<file path="src/rtl/sipo_pkg.sv">
// Shared definitions for the serial link deserializer.
// Contents:
//   - DEFAULT_WIDTH: the word width shared with the PISO transmitter.
//   - state_t: the receiver FSM states.
//   - count_width(): the bit-counter width for a given word width.
package sipo_pkg;

  localparam int DEFAULT_WIDTH = 3;

  typedef enum logic {
    IDLE  = 1'b0,
    SHIFT = 1'b1
  } state_t;

  // Returns the width needed to count 0..w-1, and never less than 1 bit.
  function automatic int count_width(input int w);
    int n;
    n = 0;
    while ((32'd1 << n) < w) begin
      n = n + 1;
    end
    if (n < 1) begin
      n = 1;
    end
    return n;
  endfunction

endpackage

</file>
<file path="src/rtl/sipo_deserializer_if.sv">
// Bus between the serial line, the parallel consumer and the deserializer.
// Signals:
//   sin, sin_valid, frame_start : serial input side
//   out_ready, overrun_clr      : consumer-side controls
//   parallel_out, out_valid     : completed word and its valid flag
//   busy, overrun               : status
// Modports:
//   slave  : the deserializer's view
//   master : the view of the environment that drives the deserializer
interface sipo_deserializer_if
  import sipo_pkg::*;
#(
  parameter int WIDTH = DEFAULT_WIDTH
) ();

  logic             sin;
  logic             sin_valid;
  logic             frame_start;
  logic             out_ready;
  logic             overrun_clr;
  logic [WIDTH-1:0] parallel_out;
  logic             out_valid;
  logic             busy;
  logic             overrun;

  modport slave (
    input  sin, sin_valid, frame_start, out_ready, overrun_clr,
    output parallel_out, out_valid, busy, overrun
  );

  modport master (
    output sin, sin_valid, frame_start, out_ready, overrun_clr,
    input  parallel_out, out_valid, busy, overrun
  );

endinterface

</file>
<file path="src/rtl/sipo_out_reg.sv">
// Valid/ready holding register with sticky overrun detection.
// Ports:
//   clk, rst     : clock and asynchronous active-high reset
//   word_done    : a complete word is offered this cycle on word_in
//   word_in      : the completed word
//   out_ready    : the consumer accepts the held word when out_valid is 1
//   overrun_clr  : clears the overrun flag
//   parallel_out : the held word (stable while out_valid is 1)
//   out_valid    : the held word has not been consumed yet
//   overrun      : sticky flag, a completed word was dropped
module sipo_out_reg #(
  parameter int WIDTH = 3
) (
  input  logic             clk,
  input  logic             rst,
  input  logic             word_done,
  input  logic [WIDTH-1:0] word_in,
  input  logic             out_ready,
  input  logic             overrun_clr,
  output logic [WIDTH-1:0] parallel_out,
  output logic             out_valid,
  output logic             overrun
);

  logic [WIDTH-1:0] data_r;
  logic [WIDTH-1:0] data_n;
  logic             valid_r;
  logic             valid_n;
  logic             overrun_r;
  logic             overrun_n;
  logic             can_load;

  // A slot can accept a new word if it is empty or is being drained on this edge.
  assign can_load = ~valid_r | out_ready;

  // Next-state logic for the holding register and the overrun flag.
  always_comb begin
    data_n    = data_r;
    valid_n   = valid_r;
    overrun_n = overrun_r;

    if (word_done && can_load) begin
      data_n  = word_in;
      valid_n = 1'b1;
    end else if (valid_r && out_ready) begin
      valid_n = 1'b0;
    end else begin
      valid_n = valid_r;
    end

    // A dropped word sets the flag even if a clear is requested on the same edge.
    if (word_done && !can_load) begin
      overrun_n = 1'b1;
    end else if (overrun_clr) begin
      overrun_n = 1'b0;
    end else begin
      overrun_n = overrun_r;
    end
  end

  // Holding register and overrun flag state.
  always_ff @(posedge clk or posedge rst) begin
    if (rst) begin
      data_r    <= {WIDTH{1'b0}};
      valid_r   <= 1'b0;
      overrun_r <= 1'b0;
    end else begin
      data_r    <= data_n;
      valid_r   <= valid_n;
      overrun_r <= overrun_n;
    end
  end

  assign parallel_out = data_r;
  assign out_valid    = valid_r;
  assign overrun      = overrun_r;

endmodule

</file>
<file path="src/rtl/sipo_deserializer.sv">
// Serial-in parallel-out receiver for the PISO serial link.
// It samples sin on every clock edge where sin_valid is 1 and assembles
// WIDTH-bit words. Each completed word is offered to the valid/ready
// holding register. frame_start marks bit 0 and resynchronises the
// bit counter.
// Parameters:
//   WIDTH     : bits per word (2 or more)
//   MSB_FIRST : 1 = first bit lands in parallel_out[WIDTH-1], 0 = in bit 0
// Ports:
//   clk, rst : clock and asynchronous active-high reset
//   bus      : slave view of sipo_deserializer_if (serial in, word out, status)
module sipo_deserializer
  import sipo_pkg::*;
#(
  parameter int WIDTH     = DEFAULT_WIDTH,
  parameter bit MSB_FIRST = 1'b1
) (
  input  logic                 clk,
  input  logic                 rst,
  sipo_deserializer_if.slave   bus
);

  localparam int COUNT_W = count_width(WIDTH);
  localparam logic [COUNT_W-1:0] LAST_IDX = COUNT_W'(WIDTH - 1);

  state_t             state_r;
  state_t             state_n;
  logic [COUNT_W-1:0] count_r;
  logic [COUNT_W-1:0] count_n;
  logic [WIDTH-1:0]   shift_r;
  logic [WIDTH-1:0]   shift_n;
  logic               busy_r;
  logic [COUNT_W-1:0] cur_idx;
  logic [WIDTH-1:0]   base;
  logic [WIDTH-1:0]   shifted;
  logic               word_done;
  logic [WIDTH-1:0]   word;

  // Shift/count FSM: works out where the current bit goes and whether it completes a word.
  always_comb begin
    state_n   = state_r;
    count_n   = count_r;
    shift_n   = shift_r;
    word_done = 1'b0;
    word      = shift_r;

    // frame_start drops any partial word, so the current bit is bit 0.
    if (bus.frame_start || (state_r == IDLE)) begin
      cur_idx = {COUNT_W{1'b0}};
      base    = {WIDTH{1'b0}};
    end else begin
      cur_idx = count_r;
      base    = shift_r;
    end

    if (MSB_FIRST) begin
      shifted = {base[WIDTH-2:0], bus.sin};
    end else begin
      shifted = {bus.sin, base[WIDTH-1:1]};
    end

    if (bus.sin_valid) begin
      if (cur_idx == LAST_IDX) begin
        word_done = 1'b1;
        word      = shifted;
        count_n   = {COUNT_W{1'b0}};
        shift_n   = {WIDTH{1'b0}};
        state_n   = IDLE;
      end else begin
        count_n = cur_idx + COUNT_W'(1);
        shift_n = shifted;
        state_n = SHIFT;
      end
    end else if (bus.frame_start) begin
      count_n = {COUNT_W{1'b0}};
      shift_n = {WIDTH{1'b0}};
      state_n = IDLE;
    end else begin
      count_n = count_r;
      shift_n = shift_r;
      state_n = state_r;
    end
  end

  // FSM, counter, shift register and busy flag state.
  always_ff @(posedge clk or posedge rst) begin
    if (rst) begin
      state_r <= IDLE;
      count_r <= {COUNT_W{1'b0}};
      shift_r <= {WIDTH{1'b0}};
      busy_r  <= 1'b0;
    end else begin
      state_r <= state_n;
      count_r <= count_n;
      shift_r <= shift_n;
      busy_r  <= (count_n != {COUNT_W{1'b0}});
    end
  end

  logic [WIDTH-1:0] pout;
  logic             pvalid;
  logic             povr;

  sipo_out_reg #(
    .WIDTH (WIDTH)
  ) u_out_reg (
    .clk          (clk),
    .rst          (rst),
    .word_done    (word_done),
    .word_in      (word),
    .out_ready    (bus.out_ready),
    .overrun_clr  (bus.overrun_clr),
    .parallel_out (pout),
    .out_valid    (pvalid),
    .overrun      (povr)
  );

  assign bus.parallel_out = pout;
  assign bus.out_valid    = pvalid;
  assign bus.overrun      = povr;
  assign bus.busy         = busy_r;

endmodule

</file>
<file path="src/flat_wrapper.sv">
// flat-port wrapper written by rule: the top's interface ports become plain ports
module sipo_deserializer_flat import sipo_pkg::*;
#(
  parameter int WIDTH     = DEFAULT_WIDTH,
  parameter bit MSB_FIRST = 1'b1
)
  (clk, rst, bus_sin, bus_sin_valid, bus_frame_start, bus_out_ready, bus_overrun_clr, bus_parallel_out, bus_out_valid, bus_busy, bus_overrun);
  sipo_deserializer_if #(.WIDTH(WIDTH)) bus_i ();
  input  logic clk;
  input  logic rst;
  input wire logic [$bits(bus_i.sin)-1:0] bus_sin;
  input wire logic [$bits(bus_i.sin_valid)-1:0] bus_sin_valid;
  input wire logic [$bits(bus_i.frame_start)-1:0] bus_frame_start;
  input wire logic [$bits(bus_i.out_ready)-1:0] bus_out_ready;
  input wire logic [$bits(bus_i.overrun_clr)-1:0] bus_overrun_clr;
  output wire logic [$bits(bus_i.parallel_out)-1:0] bus_parallel_out;
  output wire logic [$bits(bus_i.out_valid)-1:0] bus_out_valid;
  output wire logic [$bits(bus_i.busy)-1:0] bus_busy;
  output wire logic [$bits(bus_i.overrun)-1:0] bus_overrun;
  assign bus_i.sin = bus_sin;
  assign bus_i.sin_valid = bus_sin_valid;
  assign bus_i.frame_start = bus_frame_start;
  assign bus_i.out_ready = bus_out_ready;
  assign bus_i.overrun_clr = bus_overrun_clr;
  assign bus_parallel_out = bus_i.parallel_out;
  assign bus_out_valid = bus_i.out_valid;
  assign bus_busy = bus_i.busy;
  assign bus_overrun = bus_i.overrun;
  sipo_deserializer #(.WIDTH(WIDTH), .MSB_FIRST(MSB_FIRST)) u_core (.clk(clk), .rst(rst), .bus(bus_i));
endmodule
</file>
<file path="config.mk">
export PLATFORM = asap7
export DESIGN_NAME = sipo_deserializer_flat
export DESIGN_NICKNAME = d
export VERILOG_FILES = /design/src/rtl/sipo_pkg.sv /design/src/rtl/sipo_deserializer_if.sv /design/src/rtl/sipo_out_reg.sv /design/src/rtl/sipo_deserializer.sv /design/src/flat_wrapper.sv
export SDC_FILE = /design/constraint.sdc
export NUM_CORES = 1
export LEC_CHECK = 0
export BUFFER_PORTS_ARGS = -buffer_cell BUFx4_ASAP7_75t_R
export CAP_MARGIN = 5
export CORE_MARGIN = 2
export CORE_UTILIZATION = 35
export CORNER = WC
export CTS_CLUSTER_SIZE = 28
export DETAILED_ROUTE_END_ITERATION = 8
export MAX_ROUTING_LAYER = M5
export PLACE_DENSITY = 0.63
export SYNTH_ARGS = -nofsm -noshare
export SYNTH_HDL_FRONTEND = slang
export SYNTH_SLANG_ARGS = --single-unit
</file>
<file path="constraint.sdc">
# times in ps, capacitances in fF
create_clock -name clk -period 344 [get_ports clk]
set_input_delay 17.2 -clock clk [delete_from_list [all_inputs] [get_ports clk]]
set_output_delay 17.2 -clock clk [all_outputs]
set_load 5 [all_outputs]
</file>
==> impl_metrics.py <==
metrics = {
    "status": {
        "outcome": "finished, final reports clean",
    },
    "placement": {
        "hpwl_um": 108,
        "post-place-cells": 105,
        "gp_congestion": 0.503,
        "port_buffers": 12,
    },
    "setup_path": {
        "worst-setup-path-type": "register to register",
        "arrival_ps": 334,
        "cp_max_fo": 4,
        "r2r-end": "u_core.u_out_reg.parallel_out[0]",
        "r2r-start": "u_core.count_r[1]",
        "crit_path_start_kind": "register",
        "crit_end": "u_core.u_out_reg.parallel_out[0]",
        "ff2ff_setup_slack_ps": 42,
        "worstPathRequired_ps": 377,
        "reg2reg_depth": 4,
        "end_kind": "register",
        "cp-startpoint": "u_core.count_r[1]",
    },
    "grt": {
        "m2_usage": 0.0467,
        "top_usage_layer": "M2",
        "m4_usage": 0.0144,
        "grt_util_all_layers": 0.0304,
        "grt_pass1_wl_um": 218,
        "grt_pass1_vias": 518,
        "grt_max_degree": 12,
        "grt_use_m3": 0.0386,
        "grt_overflow": 0,
    },
    "cells_and_area": {
        "diodes": 0,
        "fin_util": 0.544,
        "syn_to_final_growth_pct": 40.2,
        "finalNonFillerCells": 113,
        "final_common_cell": "BUFx4",
        "layout_common_cells": "BUFx4 (12), INVx1 (11), DFFASRHQNx1 (11), TIEHIx1 (11), BUFx2 (8)",
        "nets": 89,
        "drive_above_1_share": 0.383,
    },
    "timing": {
        "period_share": 0.877,
        "tightest_slew_ps": 145,
        "finalSetupTns_ps": 0,
        "rsz0062_at_grt": "false",
        "maxSlewHeadroom": 0.548,
        "layout_min_cycle_time_ps": 302,
        "final_max_slew_viol_count": 0,
        "fmax_mhz": 3310,
        "setup-violations-final": 0,
        "clock_skew_ps": 5.60,
        "finalHoldViolCount": 0,
    },
    "yosys": {
        "ys_ff_latch": 11,
        "avgSynthCellArea_sq_um": 0.145,
        "yosysSeqAreaShare": 0.542,
        "synthCells": 53,
        "ys_warn_count": 1,
        "netlist_area_sq_um": 7.70,
        "yosysUniqueCellTypes": 21,
    },
    "power": {
        "peakVddDrop_mv": 2.13,
        "p_per_area_mw_per_mm2": 7070,
        "leakagePower_nw": 104,
    },
    "clock_network": {
        "cts_tree": "built",
        "post_cts_resized": 0,
        "h-tree-depth": 1,
        "clk_latency_ps": 60,
        "clk_pin_slew_ps": 30,
        "cts.sinks": 11,
        "numCtsBuffers": 3,
        "cts.path.max_buffers": 2,
        "cts.root.buffer_cell": "BUFx2",
    },
    "floorplanning": {
        "fp.dieH_um": 8.69,
        "start_util": 0.388,
        "fp.coreArea_sq_um": 19.8,
        "ios": 13,
        "num_rows": 16,
        "fp.dieW_um": 8.69,
        "dieArea_sq_um": 75.5,
    },
    "detailed_routing": {
        "routed_wl_um": 129,
        "vias": 524,
        "avgViaCountPerCell": 4.64,
        "detail-route-antenna-nets": 0,
        "wl_per_cell_um": 1.14,
        "drtIter0Drc": 27,
        "drc": 0,
        "first_pass_iters": 2,
    },
    "worst_hold_path": {
        "hold_path.class": "input pin to register",
    },
    "job": {
        "max_cap_viol_count": 0,
    },
}
-- sequential cells by signal, summed over array words and instances, names as in the netlist --
signal and cells:
u_core.u_out_reg.overrun 1, u_core.u_out_reg.out_valid 1, u_core.shift_r 2, u_core.state_r 1, u_core.u_out_reg.parallel_out 3, u_core.bus.busy 1, u_core.count_r 2
-- worst min-delay path by stage --
| stage | start | endpoint | slack, ps | cells past startpoint |
|---|---|---|---|---|
| finish | bus_frame_start | u_core.count_r[1] | 4 | 3 |
| global route | bus_sin | u_core.shift_r[0] | 2 | 2 |
| CTS | bus_frame_start | u_core.count_r[1] | 3 | 3 |
| detailed placement | bus_overrun_clr | u_core.u_out_reg.overrun | 40 | 2 |
| global placement | bus_overrun_clr | u_core.u_out_reg.overrun | 40 | 2 |
| floorplan | bus_overrun_clr | u_core.u_out_reg.overrun | 7 | 1 |
-- worst max-delay path, stage by stage (launching register included) --
cell         delay (ps)
DFFASRHQNx1         103
INVx1                39
AND4x2               69
AND3x1               41
AO21x1               25
-- per-layer routing --
layer / routed length [um] / part of all wire
M2: 48 / 0.37
M3: 55 / 0.43
M4: 15 / 0.12
M5: 9 / 0.070
M6: 0 / 0
M7: 0 / 0
-- Yosys cell counts (all sizes together) --
| cell | number | share of area |
|---|---|---|
| INV | 12 | 0.072 |
| DFFASRHQN | 11 | 0.54 |
| OR2 | 4 | 0.045 |
| BUF | 3 | 0.038 |
| NAND2 | 3 | 0.034 |
| AND3 | 2 | 0.023 |
| AO21 | 2 | 0.023 |
| AOI21 | 2 | 0.030 |
| NOR2 | 2 | 0.023 |
| OA21 | 2 | 0.027 |
| OR4 | 2 | 0.027 |
| AND2 | 1 | 0.011 |
| AND4 | 1 | 0.015 |
| AO22 | 1 | 0.017 |
| AO32 | 1 | 0.015 |
| OA33 | 1 | 0.019 |
| OAI21 | 1 | 0.015 |
| OAI22 | 1 | 0.019 |
| TIEHI | 1 | 0.0057 |
-- power by group --
group / switching, mW / total, mW / leakage [nW] / internal, mW
registers: 0.00184 / 0.0285 / 24.4 / 0.0267
clock network: 0.00992 / 0.0264 / 7.07 / 0.0164
logic: 0.0114 / 0.0214 / 72.9 / 0.00992
total: 0.0232 / 0.0763 / 104 / 0.0530
-- cells by family after synthesis --
| logic type | after synthesis | synth area share |
|---|---|---|
| AO/OA/AOI/OAI | 11 | 0.165 |
| flip-flops | 11 | 0.542 |
| buffers and inverters | 15 | 0.110 |
| other | 1 | 0.00568 |
| AND/OR/NAND/NOR | 15 | 0.178 |
-- timing repair --
| item | CTS | global route |
|---|---|---|
| endpoints found under the hold margin | 9 | 0 |
| hold buffers | 4 | 0 |
| setup buffers | 0 | 0 |
-- cell type report --
cell class	count	area, sq um
tie	11	0.481
fill	117	9.04
timing repair buffer	17	1.59
tap	32	0.933
inverter	12	0.554
sequential	11	4.17
clock buffer	4	0.423
multi-input combinational	26	2.64
-- through the flow --
stage               power, mW  hold slack, ps  setup WS, ps  instance area (sq um)
detailed placement     0.0502            40.3          45.8                   10.1
global placement       0.0501            40.2          44.7                   10.1
global route           0.0789            2.37          29.3                   10.8
floorplan              0.0431            6.84          45.1                   8.14
CTS                    0.0769            2.63          43.7                   10.8
finish                 0.0763            3.99          42.2                   10.8
No activity file was read; power rests on OpenSTA's default activity.
